### src/rtl/mmi_timer_pkg.sv
// Shared constants for the MMIO tick timer: register indices, bus encodings
// and control/status bit positions.
package mmi_timer_pkg;

    localparam int MMIO_ADDR_W = 4;
    localparam int MMIO_DATA_W = 32;

    // Request encodings; 2'b11 is reserved and behaves like idle.
    localparam logic [1:0] OPM_IDLE  = 2'b00;
    localparam logic [1:0] OPM_READ  = 2'b01;
    localparam logic [1:0] OPM_WRITE = 2'b10;

    localparam logic [1:0] OK_IDLE = 2'b00;
    localparam logic [1:0] OK_DONE = 2'b01;

    localparam logic [MMIO_ADDR_W-1:0] REG_CNT_LO      = 4'd0;
    localparam logic [MMIO_ADDR_W-1:0] REG_CNT_HI      = 4'd1;
    localparam logic [MMIO_ADDR_W-1:0] REG_CMP_LO      = 4'd2;
    localparam logic [MMIO_ADDR_W-1:0] REG_CMP_HI      = 4'd3;
    localparam logic [MMIO_ADDR_W-1:0] REG_CTRL        = 4'd4;
    localparam logic [MMIO_ADDR_W-1:0] REG_STATUS      = 4'd5;
    localparam logic [MMIO_ADDR_W-1:0] REG_WDOG_RELOAD = 4'd6;
    localparam logic [MMIO_ADDR_W-1:0] REG_WDOG_CUR    = 4'd7;

    localparam int CTRL_EN_BIT     = 0;
    localparam int CTRL_IRQEN_BIT  = 1;
    localparam int STATUS_PEND_BIT = 0;

    typedef enum logic {
        ST_IDLE,
        ST_DONE
    } mmioState_t;

    function automatic logic opmIsAccess(input logic [1:0] opm);
        return (opm == OPM_READ) || (opm == OPM_WRITE);
    endfunction

endpackage

### src/rtl/mmi_mod_tick_timer_if.sv
// MMIO request/response bundle between a bus master and the tick timer.
interface mmi_mod_tick_timer_if;
    import mmi_timer_pkg::*;

    logic [MMIO_ADDR_W-1:0] mmioAddr;
    logic [1:0]             mmioOpm;
    logic [MMIO_DATA_W-1:0] mmioInData;
    logic [MMIO_DATA_W-1:0] mmioOutData;
    logic [1:0]             mmioOK;

    modport master (
        output mmioAddr,
        output mmioOpm,
        output mmioInData,
        input  mmioOutData,
        input  mmioOK
    );

    modport slave (
        input  mmioAddr,
        input  mmioOpm,
        input  mmioInData,
        output mmioOutData,
        output mmioOK
    );

endinterface

### src/rtl/mmi_tick_wdog.sv
// Millisecond watchdog: counts a loaded value down to zero and pulses expire
// once on the final step.
module mmi_tick_wdog
    import mmi_timer_pkg::*;
(
    input  logic                   clock,
    input  logic                   reset,
    input  logic [MMIO_DATA_W-1:0] reloadValue,
    input  logic                   load,
    input  logic                   tick,
    output logic [MMIO_DATA_W-1:0] curValue,
    output logic                   expire
);

    // A load in the same cycle as a tick takes priority and suppresses the pulse.
    always_ff @(posedge clock or negedge reset) begin
        if (!reset) begin
            curValue <= '0;
            expire   <= 1'b0;
        end else begin
            expire <= 1'b0;
            if (load) begin
                curValue <= reloadValue;
            end else if (tick && (curValue != '0)) begin
                curValue <= curValue - 32'd1;
                expire   <= (curValue == 32'd1);
            end
        end
    end

endmodule

### src/rtl/mmi_mod_tick_timer.sv
// 64-bit microsecond timer with compare interrupt and millisecond watchdog,
// accessed through a one-request-at-a-time MMIO handshake.
module mmi_mod_tick_timer
    import mmi_timer_pkg::*;
(
    input  logic                clock,
    input  logic                reset,
    input  logic                timer1MHz,
    input  logic                timer1kHz,
    mmi_mod_tick_timer_if.slave mmio,
    output logic                timerIrq,
    output logic                wdogExpire
);

    mmioState_t state;
    mmioState_t nextState;

    logic [63:0]            cnt;
    logic [63:0]            cntNext;
    logic [63:0]            cmp;
    logic [MMIO_DATA_W-1:0] snapHi;
    logic [MMIO_DATA_W-1:0] wdogReload;
    logic [MMIO_DATA_W-1:0] wdogCur;
    logic [MMIO_DATA_W-1:0] heldData;
    logic [MMIO_DATA_W-1:0] readData;
    logic                   ctrlEn;
    logic                   ctrlIrqEn;
    logic                   pend;

    logic accessFire;
    logic isRead;
    logic isWrite;
    logic wrCntLo;
    logic wrCntHi;
    logic wrCmpLo;
    logic wrCmpHi;
    logic wrCtrl;
    logic wrStatus;
    logic wrReload;
    logic rdCntLo;
    logic cntTick;
    logic cmpHit;

    always_ff @(posedge clock or negedge reset) begin
        if (!reset) begin
            state <= ST_IDLE;
        end else begin
            state <= nextState;
        end
    end

    // The access fires only on the IDLE->DONE step, so a held request
    // never repeats its side effects.
    always_comb begin
        nextState        = state;
        accessFire       = 1'b0;
        isRead           = 1'b0;
        isWrite          = 1'b0;
        mmio.mmioOK      = OK_IDLE;
        mmio.mmioOutData = '0;
        case (state)
            ST_IDLE: begin
                if (opmIsAccess(mmio.mmioOpm)) begin
                    accessFire = 1'b1;
                    isRead     = (mmio.mmioOpm == OPM_READ);
                    isWrite    = (mmio.mmioOpm == OPM_WRITE);
                    nextState  = ST_DONE;
                end
            end
            ST_DONE: begin
                mmio.mmioOK      = OK_DONE;
                mmio.mmioOutData = heldData;
                if (!opmIsAccess(mmio.mmioOpm)) begin
                    nextState = ST_IDLE;
                end
            end
            default: nextState = ST_IDLE;
        endcase
    end

    always_comb begin
        readData = '0;
        case (mmio.mmioAddr)
            REG_CNT_LO:      readData = cnt[31:0];
            REG_CNT_HI:      readData = snapHi;
            REG_CMP_LO:      readData = cmp[31:0];
            REG_CMP_HI:      readData = cmp[63:32];
            REG_CTRL: begin
                readData[CTRL_EN_BIT]    = ctrlEn;
                readData[CTRL_IRQEN_BIT] = ctrlIrqEn;
            end
            REG_STATUS:      readData[STATUS_PEND_BIT] = pend;
            REG_WDOG_RELOAD: readData = wdogReload;
            REG_WDOG_CUR:    readData = wdogCur;
            default:         readData = '0;
        endcase
    end

    always_comb begin
        wrCntLo  = isWrite && (mmio.mmioAddr == REG_CNT_LO);
        wrCntHi  = isWrite && (mmio.mmioAddr == REG_CNT_HI);
        wrCmpLo  = isWrite && (mmio.mmioAddr == REG_CMP_LO);
        wrCmpHi  = isWrite && (mmio.mmioAddr == REG_CMP_HI);
        wrCtrl   = isWrite && (mmio.mmioAddr == REG_CTRL);
        wrStatus = isWrite && (mmio.mmioAddr == REG_STATUS);
        wrReload = isWrite && (mmio.mmioAddr == REG_WDOG_RELOAD);
        rdCntLo  = isRead  && (mmio.mmioAddr == REG_CNT_LO);
        cntNext  = cnt + 64'd1;
        cntTick  = timer1MHz && ctrlEn && !(wrCntLo || wrCntHi);
        cmpHit   = cntTick && (cntNext == cmp);
    end

    // A CNT write swallows a coincident tick; only real increments can hit.
    always_ff @(posedge clock or negedge reset) begin
        if (!reset) begin
            cnt        <= '0;
            snapHi     <= '0;
            cmp        <= '0;
            ctrlEn     <= 1'b0;
            ctrlIrqEn  <= 1'b0;
            pend       <= 1'b0;
            wdogReload <= '0;
            timerIrq   <= 1'b0;
            heldData   <= '0;
        end else begin
            if (wrCntLo) begin
                cnt[31:0] <= mmio.mmioInData;
            end else if (wrCntHi) begin
                cnt[63:32] <= mmio.mmioInData;
            end else if (cntTick) begin
                cnt <= cntNext;
            end

            if (rdCntLo) begin
                snapHi <= cnt[63:32];
            end

            if (wrCmpLo) begin
                cmp[31:0] <= mmio.mmioInData;
            end
            if (wrCmpHi) begin
                cmp[63:32] <= mmio.mmioInData;
            end

            if (wrCtrl) begin
                ctrlEn    <= mmio.mmioInData[CTRL_EN_BIT];
                ctrlIrqEn <= mmio.mmioInData[CTRL_IRQEN_BIT];
            end

            if (cmpHit) begin
                pend <= 1'b1;
            end else if (wrStatus && mmio.mmioInData[STATUS_PEND_BIT]) begin
                pend <= 1'b0;
            end

            if (wrReload) begin
                wdogReload <= mmio.mmioInData;
            end

            timerIrq <= pend && ctrlIrqEn;

            if (accessFire) begin
                heldData <= isRead ? readData : '0;
            end
        end
    end

    mmi_tick_wdog wdog (
        .clock       (clock),
        .reset       (reset),
        .reloadValue (mmio.mmioInData),
        .load        (wrReload),
        .tick        (timer1kHz),
        .curValue    (wdogCur),
        .expire      (wdogExpire)
    );

endmodule

### src/flat_wrapper.sv
// flat-port wrapper written by rule: the top's interface ports become plain ports
module mmi_mod_tick_timer_flat import mmi_timer_pkg::*;
  (clock, reset, timer1MHz, timer1kHz, timerIrq, wdogExpire, mmio_mmioAddr, mmio_mmioOpm, mmio_mmioInData, mmio_mmioOutData, mmio_mmioOK);
  mmi_mod_tick_timer_if mmio_i ();
  input  logic clock;
  input  logic reset;
  input  logic timer1MHz;
  input  logic timer1kHz;
  output logic timerIrq;
  output logic wdogExpire;
  input wire logic [$bits(mmio_i.mmioAddr)-1:0] mmio_mmioAddr;
  input wire logic [$bits(mmio_i.mmioOpm)-1:0] mmio_mmioOpm;
  input wire logic [$bits(mmio_i.mmioInData)-1:0] mmio_mmioInData;
  output wire logic [$bits(mmio_i.mmioOutData)-1:0] mmio_mmioOutData;
  output wire logic [$bits(mmio_i.mmioOK)-1:0] mmio_mmioOK;
  assign mmio_i.mmioAddr = mmio_mmioAddr;
  assign mmio_i.mmioOpm = mmio_mmioOpm;
  assign mmio_i.mmioInData = mmio_mmioInData;
  assign mmio_mmioOutData = mmio_i.mmioOutData;
  assign mmio_mmioOK = mmio_i.mmioOK;
  mmi_mod_tick_timer u_core (.clock(clock), .reset(reset), .timer1MHz(timer1MHz), .timer1kHz(timer1kHz), .mmio(mmio_i), .timerIrq(timerIrq), .wdogExpire(wdogExpire));
endmodule
### config.mk
export PLATFORM = ihp-sg13g2
export DESIGN_NAME = mmi_mod_tick_timer_flat
export DESIGN_NICKNAME = d
export VERILOG_FILES = /design/src/rtl/mmi_timer_pkg.sv /design/src/rtl/mmi_mod_tick_timer_if.sv /design/src/rtl/mmi_tick_wdog.sv /design/src/rtl/mmi_mod_tick_timer.sv /design/src/flat_wrapper.sv
export SDC_FILE = /design/constraint.sdc
export NUM_CORES = 1
export LEC_CHECK = 0
export BUFFER_PORTS_ARGS = -buffer_cell sg13g2_buf_2
export CAP_MARGIN = 20
export CORE_MARGIN = 17
export CORE_UTILIZATION = 62
export CTS_BUF_LIST = sg13g2_buf_16
export CTS_CLUSTER_DIAMETER = 60
export DETAILED_ROUTE_END_ITERATION = 7
export GPL_TIMING_DRIVEN = 0
export PLACE_DENSITY_LB_ADDON = 0.1
export SETUP_SLACK_MARGIN = 0.02
export SYNTH_ARGS = -nofsm -noshare
export SYNTH_HDL_FRONTEND = slang
export SYNTH_SLANG_ARGS = --single-unit
### constraint.sdc
create_clock -name clock -period 2.4 [get_ports clock]
set_input_delay 0.24 -clock clock [delete_from_list [all_inputs] [get_ports clock]]
set_output_delay 0.24 -clock clock [all_outputs]
set_load 0.02 [all_outputs]
==> metrics.csv, run 1 <==
metric,value,unit
status,completed,
clock period minus worst slack,2.396,ns
Synth area leaders,"dfrbpq_1 44%, mux2_1 6.7%, a22oi_1 5.2%",
Mapped Cells,1830,
num ports,78,
IO Port Bufs,41,
switching share of power,23.63,%
Syn Nets,1872,
PD cells,450.0,nW/um2
Rows,56,
cell family with most CP delay,simple AND/OR/NAND/NOR gates,
Gate power share,20.2,%
CP endpoint kind,register,
synth cell count leaders,"262 x dfrbpq_1, 202 x buf_1, 154 x nand2_1",
Buf/Inv on CP,5,
dpl ws,-0.3043,ns
Pleak,1018,nW
FILL cells,2041,
number of buffers created by CTS,46,
biggest area consumer among synthesized cells,dfrbpq_1,
Reg area,12840,um2
antenna violations before repair,0,
NetSw,3.529,mW
ys flop type,dfrbpq_1,
Power Internal,11.40,mW
wire per inst,39.16,um
Multi-input gate area,12940,um2
synth warn,1,
post-synthesis cell type count,37,
Setup CP Type,reg2reg,
CP Cell Sequence,buf_8 -> buf_2 -> nand4_1 -> buf_1 -> nor4_2 -> and3_2 -> buf_8 -> buf_2 -> nand4_1 -> xor2_1 -> xor2_1 -> nand4_1 -> or4_1 -> o21ai_1,
global route overflow,0,
Routability Congestion,0.5426,
R2R depth,14,
unrepaired setup endpoints after global routing,yes,
Max-Cap Viols,0,
critical path depth in cells,14,
Final Max Tran Viols,0,
top-area cell type share of the netlist area,44.23,%
"Data arrival, critical path",2.53,ns
Synth Cell Area,29020,um2
Max rail drop VDD,11.83,mV
vias in the first global route,14590,
part of the Yosys area used for sequential elements,44.23,%
Final ANT Viol Nets,0,
first-pass GRT wire length,117300,um
Achievable Freq,0.4173,GHz
worst setup margin,0.003602,ns
H-tree depth,3,
worst hold stages,2,
synthesized flop and latch total,262,
die area,62680,um2
Initial Util,63.48,%
Clock Path Buffers,3,
largest net degree at the start of global routing,9,
"Hold-fix buffers, CTS",0,
startpoint types,register,
"Hold Violations, Final",0,
compound-gate portion of the synthesized area,12.69,%
DRC,0,
clock net sink count,262,
max-fanout violation count,0,
Die Ht,250.4,um
initial DRC count,1534,
Root Driver,buf_16,
detailed placement HPWL,64700,um
final-stage net count,2122,
GRT Util Overall,16.85,%
# Taps,0,
post-synthesis mux area share,6.953,%
"Avg Cell Area, Syn",15.86,um2
Pre-antenna DRT Iters,5,
Simple-Gate Fraction of Synth Area,18.68,%
via count,15250,
Worst Tran Pin Value,0.4096,ns
worst-skew pair later-pin latency,0.26,ns
Crit path largest cell delay,0.25,ns
"count leader, synth",dfrbpq_1,
layout cell share with drive strength beyond 1,11.51,%
final wirelength,81950,um
Die W,250.4,um
largest family of logic cells by synthesized area,simple AND/OR/NAND/NOR gates,
Final Power,14.93,mW
Flop pwr share,49.1,%
Slew HR,83.67,%
# setup viols final,0,
diode count,0,
Worst Path Required,2.53,ns
"Top cell by count, worst path",nand4_1,
post-synthesis xor/xnor area fraction,5.853,%
Hold Crit Class,in2reg,
Fin Clk Skew,0.006153,ns
TritonCTS clock tree,built,
Core Area,45720,um2
highest-delay cell along the critical path,or4_1,
Syn-to-layout area delta,14.35,%
DR vias/cell,7.284,
"CTS clk-pin slew, worst paths",0.02,ns
final worst path period share,99.85,%
CP max FO,8,
Clk pwr share,30.7,%
per-layer routing:
| layer | track usage (%) | routed length (um) | up-vias | share of wire (%) |
|---|---|---|---|---|
| Metal4 | 2.228 | 9162 | 51 | 11 |
| Metal5 | 0.1443 | 543 | - | 0.66 |
| Metal2 | 38.98 | 35390 | 7175 | 43 |
| Metal1 | - | - | 6979 | - |
| Metal3 | 27.38 | 36850 | 1040 | 45 |
through the flow:
step	instance area, um2	TNS [ns]	instances	hold WS (ns)	utilization (%)
2_1_floorplan	29020	0	1830	0.2636	-
3_3_place_gp	29400	-312.75	1871	0.2731	64.29
3_5_place_dp	30370	-2.226	2005	0.2909	66.42
4_1_cts	32870	0	2073	0.1232	71.90
5_1_grt	33190	-0.04981	2093	0.1351	72.59
6_report	33190	0	2093	0.1534	72.59
path summary, 6_finish.rpt:
check / end / startpoint / slack (ns)
setup / recovery: u_core.pend / u_core.cnt[13] / 0.004
hold / removal: u_core.state / mmio_mmioOpm[1] / 0.15
setup reg to reg: u_core.pend / u_core.cnt[13] / 0.004
hold reg to reg: u_core.timerIrq / u_core.ctrlIrqEn / 0.29
max in group asynchronous: u_core.cmp[26] / reset / 0.87
min in group asynchronous: u_core.wdog.curValue[19] / reset / 0.62
cells in the final DEF (no fill, tap or decap), types with 25 or more instances in the layout:
cell type  synthesis  routed
buf_1            202     339
dfrbpq_1         262     262
nand2_1          154     154
o21ai_1          143     143
a22oi_1          138     138
inv_1            117     119
mux2_1           107     107
buf_2             40      98
xnor2_1           78      78
nand4_1           73      73
nor2_1            61      60
and2_1            57      57
buf_16             1      52
nor3_1            51      47
nand3_1           44      44
xor2_1            39      39
a21oi_1           35      35
a221oi_1          27      27
buf_8             23      26
buf_4             21      25
worst reg2reg max path: cells and delay by family (launching register included):
family,cells,stage delay (ns)
XOR/XNOR,2,0.36
flip-flops,1,0.18
AND/OR/NAND/NOR,6,1.11
AO/OA/AOI/OAI,1,0.11
buffers and inverters,5,0.52
timing repair:
| item | 4_1_cts | 5_1_grt |
|---|---|---|
| pin swaps | 12 | 21 |
| resized for setup | 13 | 25 |
| cloned | 0 | 0 |
| setup buffers | 7 | 21 |
| endpoints found under the setup margin | 24 | 32 |
power groups by stage:
stage | clock network [mW] | logic, mW | registers, mW
after global routing | 4.73 | 3.21 | 7.37
after detailed placement | 0 | 2.84 | 7.36
final | 4.59 | 3.02 | 7.33
after global placement | 0 | 2.68 | 7.39
after floorplan | 0 | 2.01 | 7.27
after CTS | 4.58 | 2.88 | 7.32
state kept, by name, indices dropped and copies added (netlist names), 32 cells and up:
register              flops
u_core.cmp               64
u_core.cnt               64
u_core.heldData          32
u_core.snapHi            32
u_core.wdog.curValue     32
u_core.wdogReload        32
kinds of logic after synthesis:
kind of cell    count (synthesis)
xor+xnor                      117
mux                           109
other cells                     1
simple gates                  580
compound gates                357
flops                         262
buf+inv                       404
cell type report:
type	instances	area share, %
Clock inverter	10	0.2515
Multi-Input combinational cell	1163	39.00
Sequential cell	262	38.67
Clock buffer	51	6.970
Buffer	286	8.189
Tie cell	1	0.02187
Timing Repair Buffer	203	4.980
Inverter	117	1.919
(Power assumes the default switching activity.)
==> run 2, diff against run 1 <==
--- a/config.mk
+++ b/config.mk
@@ -5,10 +5,11 @@
 export SDC_FILE = /design/constraint.sdc
 export NUM_CORES = 1
 export LEC_CHECK = 0
+export ABC_AREA = 1
 export BUFFER_PORTS_ARGS = -buffer_cell sg13g2_buf_2
 export CAP_MARGIN = 20
 export CORE_MARGIN = 17
-export CORE_UTILIZATION = 62
+export CORE_UTILIZATION = 61
 export CTS_BUF_LIST = sg13g2_buf_16
 export CTS_CLUSTER_DIAMETER = 60
 export DETAILED_ROUTE_END_ITERATION = 7
==> constraint.sdc (replaced) <==
create_clock -name clock -period 2.4 [get_ports clock]
set_input_delay 0.24 -clock clock [delete_from_list [all_inputs] [get_ports clock]]
set_output_delay 0.24 -clock clock [all_outputs]
set_load 0.005 [all_outputs]
==> metrics.csv, run 2 <==
metric,value,unit,change
status,finished with violations,,was completed
failing checks,negative setup slack,,
Rows,54,,was 56
largest net degree at the start of global routing,11,,was 9
Initial Util,62.06,%,was 63.48%
# setup viols final,20,,was 0
TritonCTS clock tree,built,,unchanged
final-stage net count,2244,,"was 2,122"
top-area cell type share of the netlist area,49.10,%,was 44.23%
worst setup margin,-0.8976,ns,was 0.003602 ns
Worst Path Required,2.55,ns,was 2.53 ns
cell family with most CP delay,simple AND/OR/NAND/NOR gates,,unchanged
"Top cell by count, worst path",nor3_2,,was nand4_1
"commonest non-fill, non-tap cell in the layout",nand2_1,,was buf_1
PD cells,484.5,nW/um2,was 450.0 nW/um2
H-tree depth,3,,unchanged
synth cell count leaders,"424 x nand2_1, 262 x dfrbpq_1, 255 x inv_1, 255 x o21ai_1, 165 x a22oi_1",,"was 262 x dfrbpq_1, 202 x buf_1, 154 x nand2_1"
Worst Tran Pin Value,0.4004,ns,was 0.4096 ns
dpl ws,-1.659,ns,was -0.3043 ns
Hold Crit Class,in2reg,,unchanged
number of buffers created by CTS,44,,was 46
via count,15340,,"was 15,250"
diode count,0,,unchanged
Area after DPL,27740,um2,"was 30,370 um2"
top sig layer,Metal5,,unchanged
Pre-antenna DRT Iters,5,,unchanged
antenna violations before repair,0,,unchanged
"Data arrival, critical path",3.45,ns,was 2.53 ns
Core Area,42130,um2,"was 45,720 um2"
"count leader, synth",nand2_1,,was dfrbpq_1
startpoint types,register,,unchanged
CP endpoint kind,register,,unchanged
Root Driver,buf_16,,unchanged
Pleak,883.4,nW,was 1018 nW
Routability Congestion,0.5301,,was 0.5426
Final Max Tran Viols,0,,unchanged
Metal4 routed WL,9538,um,was 9162 um
part of the Yosys area used for sequential elements,49.10,%,was 44.23%
highest-delay cell along the critical path,dfrbpq_2,,was or4_1
Buf/Inv on CP,12,,was 5
Slew HR,84.03,%,was 83.67%
wire per inst,33.96,um,was 39.16 um
synth warn,1,,unchanged
Synth Cell Area,26150,um2,"was 29,020 um2"
Setup CP Type,reg2reg,,unchanged
Syn Nets,1892,,"was 1,872"
DR vias/cell,6.926,,was 7.284
post-synthesis xor/xnor area fraction,3.387,%,was 5.853%
Crit path largest cell delay,0.20,ns,was 0.25 ns
IO Port Bufs,76,,was 41
detailed placement HPWL,56720,um,"was 64,700 um"
worst-skew pair later-pin latency,0.27,ns,was 0.26 ns
Metal3 WL,33130,um,"was 36,850 um"
final wirelength,75190,um,"was 81,950 um"
most frequent cells in the layout,"393 x nand2_1, 291 x buf_1, 256 x dfrbpq_1",,"was 339 x buf_1, 262 x dfrbpq_1, 154 x nand2_1"
compound-gate portion of the synthesized area,16.14,%,was 12.69%
Synth area leaders,"dfrbpq_1 49%, nand2_1 12%, o21ai_1 8.9%",,"was dfrbpq_1 44%, mux2_1 6.7%, a22oi_1 5.2%"
die area,58100,um2,"was 62,680 um2"
# Taps,0,,unchanged
"CTS clk-pin slew, worst paths",0.02,ns,about the same
"Avg Cell Area, Syn",14.13,um2,was 15.86 um2
Final ANT Viol Nets,0,,unchanged
final worst path period share,137.4,%,was 99.85%
Mapped Cells,1850,,"was 1,830"
largest family of logic cells by synthesized area,simple AND/OR/NAND/NOR gates,,unchanged
Max rail drop VDD,9.167,mV,was 11.83 mV
DRC,0,,unchanged
vias in the first global route,14000,,"was 14,590"
Achievable Freq,0.3032,GHz,was 0.4173 GHz
unrepaired setup endpoints after global routing,yes,,unchanged
max-fanout violation count,0,,unchanged
ys flop type,dfrbpq_1,,unchanged
Fin Clk Skew,0.008265,ns,was 0.006153 ns
CP max FO,4,,was 8
post-synthesis mux area share,0.2777,%,was 6.953%
Die W,241.0,um,was 250.4 um
Max-Cap Viols,0,,unchanged
synthesized flop and latch total,262,,unchanged
layout cell share with drive strength beyond 1,12.24,%,was 11.51%
FILL cells,1897,,"was 2,041"
biggest area consumer among synthesized cells,dfrbpq_1,,unchanged
initial DRC count,1509,,"was 1,534"
Clock Path Buffers,3,,unchanged
clock period minus worst slack,3.298,ns,was 2.396 ns
first-pass GRT wire length,108000,um,"was 117,300 um"
Syn-to-layout area delta,19.76,%,was 14.35%
num ports,78,,unchanged
"Hold Violations, Final",0,,unchanged
Die Ht,241.0,um,was 250.4 um
global route overflow,0,,unchanged
wl on Metal2,32240,um,"was 35,390 um"
GRT Util Overall,16.56,%,was 16.85%
post-synthesis cell type count,32,,was 37
largest registers,"u_core.cmp: 64 flops, u_core.cnt: 64 flops",,unchanged
fin area,31310,um2,"was 33,190 um2"
Simple-Gate Fraction of Synth Area,22.47,%,was 18.68%
Final Power,15.17,mW,was 14.93 mW
clock net sink count,262,,unchanged
Total Neg Setup Slack,-6.508,ns,was 0 ns
-- run 2: changes by cell type after synthesis, sizes merged, moves of 32 or more --
cell,change
xnor2,-32
buf,-182
nand2,+278
inv,+138
and2,-54
mux2,-103
nand3,+62
o21ai,+112
nor4,-36
nand4,-56
-- run 2: power by group --
| part | total, mW | internal (mW) | switching [mW] |
|---|---|---|---|
| combinational | 2.80 | 1.08 | 1.72 |
| sequential | 7.91 | 7.30 | 0.616 |
| clock | 4.46 | 2.99 | 1.47 |
-- run 2: path summary, 6_finish.rpt --
check,from,endpoint,slack (ns),cells past startpoint
setup / recovery,u_core.cnt[2],u_core.pend,-0.90,30
min in group asynchronous,reset,u_core.wdog.curValue[26],0.56,3
setup reg to reg,u_core.cnt[2],u_core.pend,-0.90,30
max in group asynchronous,reset,u_core.snapHi[29],1.06,6
hold / removal,mmio_mmioOpm[1],u_core.state,0.13,2
hold reg to reg,u_core.ctrlIrqEn,u_core.timerIrq,0.29,2
-- run 2: timing repair --
item / CTS / global route
resized for setup: 88 / 35
endpoints found under the setup margin: 105 / 89
hold buffers: 0 / 0
setup buffers: 72 / 59
pin swaps: 40 / 46
-- run 2: layer usage --
layer | vias up | track usage (%)
Metal1 | 7031 | -
Metal2 | 7083 | 39.97
Metal3 | 1186 | 26.19
Metal4 | 35 | 1.647
Metal5 | - | 0.04181
-- run 2: stage by stage --
| step | util (%) | hold WS, ns | instances |
|---|---|---|---|
| finish | 74.32 | 0.1300 | 2214 |
| CTS | 73.49 | 0.1044 | 2176 |
| floorplan | - | 0.2569 | 1850 |
| detailed placement | 65.84 | 0.2794 | 2050 |
| global placement | 63.70 | 0.2778 | 1926 |
| global route | 74.32 | 0.1187 | 2214 |
-- run 2: cells by family after synthesis --
logic type / after synthesis
AOI/OAI and AO/OA: 432
xor gates and xnor gates: 61
buffers and inverters: 360
DFF: 262
muxes: 4
other: 1
and+or+nand+nor: 730
-- run 2: cell type report --
type | count | area (um2) | area share, %
inverters | 255 | 1410 | 4.502
multi-input cells | 1227 | 11320 | 36.15
flip-flops and latches | 262 | 12850 | 41.02
clock buffers | 49 | 2223 | 7.098
plain buffers | 102 | 816.5 | 2.607
repair buffers | 309 | 2622 | 8.373
clock inverters | 9 | 70.76 | 0.2260
tie cells | 1 | 7.258 | 0.02318
==> run 3, diff against run 2 <==
--- a/config.mk
+++ b/config.mk
@@ -10,7 +10,6 @@
 export CAP_MARGIN = 20
 export CORE_MARGIN = 17
 export CORE_UTILIZATION = 61
-export CTS_BUF_LIST = sg13g2_buf_16
 export CTS_CLUSTER_DIAMETER = 60
 export DETAILED_ROUTE_END_ITERATION = 7
 export GPL_TIMING_DRIVEN = 0
==> metrics.csv, run 3 (synthesis gave the netlist of run 2 again) <==
metric,value,unit,change
most frequent cells in the layout,"382 x nand2_1, 297 x buf_1, 256 x dfrbpq_1",,"was 393 x nand2_1, 291 x buf_1, 256 x dfrbpq_1"
Final ANT Viol Nets,0,,unchanged
clock net sink count,262,,unchanged
highest-delay cell along the critical path,dfrbpq_2,,unchanged
num ports,78,,unchanged
Clock Path Buffers,3,,unchanged
Syn-to-layout area delta,19.54,%,was 19.76%
final worst path period share,136.8,%,was 137.4%
FILL cells,1906,,"was 1,897"
"commonest non-fill, non-tap cell in the layout",nand2_1,,unchanged
post-layout util,74.19,%,was 74.32%
wire per inst,33.98,um,was 33.96 um
# Taps,0,,unchanged
largest net degree at the start of global routing,11,,unchanged
max-fanout violation count,0,,unchanged
Final Max Tran Viols,0,,unchanged
DRC,0,,unchanged
CP endpoint kind,register,,unchanged
DR vias/cell,6.953,,was 6.926
CP max FO,4,,unchanged
number of buffers created by CTS,44,,unchanged
final wirelength,75500,um,"was 75,190 um"
end of the worst hold path,u_core.state,,unchanged
initial DRC count,1556,,"was 1,509"
largest registers,"u_core.cmp: 64 flops, u_core.cnt: 64 flops",,unchanged
H-tree depth,3,,unchanged
Die Ht,241.0,um,unchanged
detailed placement HPWL,56720,um,unchanged
Core Area,42130,um2,unchanged
"Top cell by count, worst path",nor3_2,,unchanged
Max rail drop VDD,9.519,mV,was 9.167 mV
Hold Crit Start,mmio_mmioOpm[1],,unchanged
worst hold stages,2,,unchanged
"CTS clk-pin slew, worst paths",0.03,ns,was 0.02 ns
R2R depth,30,,unchanged
failing checks,negative setup slack,,unchanged
first-pass GRT wire length,107700,um,"was 108,000 um"
clock period minus worst slack,3.282,ns,was 3.298 ns
Worst Path Required,2.59,ns,was 2.55 ns
worst setup margin,-0.8825,ns,was -0.8976 ns
Fin Clk Skew,0.008756,ns,was 0.008265 ns
"Hold Violations, Final",0,,unchanged
Root Driver,buf_8,,was buf_16
RR Startpoint,u_core.cnt[2],,unchanged
Hold Crit Class,in2reg,,unchanged
PD cells,478.3,nW/um2,was 484.5 nW/um2
Die W,241.0,um,unchanged
Total Neg Setup Slack,-6.475,ns,was -6.508 ns
Pleak,881.6,nW,was 883.4 nW
Area after DPL,27740,um2,unchanged
TritonCTS clock tree,built,,unchanged
# setup viols final,19,,was 20
final-stage net count,2252,,"was 2,244"
fin area,31250,um2,"was 31,310 um2"
reg2reg setup slack,-0.88,ns,was -0.90 ns
worst-skew pair later-pin latency,0.31,ns,was 0.27 ns
Pre-antenna DRT Iters,7,,was 5
vias in the first global route,13940,,"was 14,000"
global route overflow,0,,unchanged
Slew HR,84.01,%,was 84.03%
Achievable Freq,0.3046,GHz,was 0.3032 GHz
Buf/Inv on CP,12,,unchanged
layout cell share with drive strength beyond 1,13.01,%,was 12.24%
Routability Congestion,0.5301,,unchanged
Worst Tran Pin Value,0.4011,ns,was 0.4004 ns
Initial Util,62.06,%,unchanged
GRT Util Overall,16.53,%,was 16.56%
diode count,0,,unchanged
R2R Path End,u_core.pend,,unchanged
cell family with most CP delay,simple AND/OR/NAND/NOR gates,,unchanged
unrepaired setup endpoints after global routing,yes,,unchanged
Rows,54,,unchanged
die area,58100,um2,unchanged
via count,15450,,"was 15,340"
startpoint types,register,,unchanged
"Data arrival, critical path",3.48,ns,was 3.45 ns
IO Port Bufs,76,,unchanged
status,finished with violations,,unchanged
Setup CP Type,reg2reg,,unchanged
"Hold-fix buffers, CTS",0,,unchanged
Max-Cap Viols,0,,unchanged
Crit path largest cell delay,0.20,ns,about the same
antenna violations before repair,0,,unchanged
## run 3: where the power goes
part,internal (mW),switching (mW)
sequential,7.30,0.614
clock,2.79,1.41
combinational,1.11,1.74
total,11.2,3.76
## run 3: final cells by class
cell class	instances	area [um2]	area share, %
plain buffers	102	814.7	2.607
clock buffers	52	2097	6.711
clock inverters	6	38.10	0.1219
inverters	255	1417	4.534
multi-input cells	1227	11370	36.38
flip-flops and latches	262	12850	41.10
tie cells	1	7.258	0.02322
repair buffers	317	2665	8.528
## run 3: routing by layer
metal / wire length, um / vias to the layer above / GRT usage, %
Metal1: - / 7050 / -
Metal2: 32440 / 7117 / 39.60
Metal3: 33120 / 1214 / 26.27
Metal4: 9525 / 68 / 1.805
Metal5: 417 / - / 0
## run 3: metrics by stage
step / hold WS, ns / power [mW] / cells / worst slack [ns]
after floorplan: 0.2569 / 9.535 / 1850 / -0.4120
after global placement: 0.2778 / 10.30 / 1926 / -1.357
after detailed placement: 0.2794 / 10.41 / 2050 / -1.659
after CTS: 0.06879 / 14.68 / 2161 / -0.9378
after global routing: 0.07195 / 15.41 / 2222 / -1.039
final: 0.08724 / 14.95 / 2222 / -0.8825
## run 3: worst max path at each step
| stage | startpoint | endpoint | slack, ns | depth (start not counted) |
|---|---|---|---|---|
| floorplan | u_core.cnt[0] | u_core.pend | -0.41 | 25 |
| global placement | reset | u_core.heldData[11] | -1.36 | 1 |
| detailed placement | u_core.cnt[0] | u_core.pend | -1.66 | 27 |
| CTS | u_core.cnt[0] | u_core.pend | -0.94 | 29 |
| global route | u_core.cnt[0] | u_core.pend | -1.04 | 30 |
| finish | u_core.cnt[2] | u_core.pend | -0.88 | 30 |
## run 3: what timing repair did
item	4_1_cts	5_1_grt
setup buffers	55	68
setup endpoints to repair	106	90
gates cloned	0	0
gates resized for setup	99	42
pin swaps	38	53
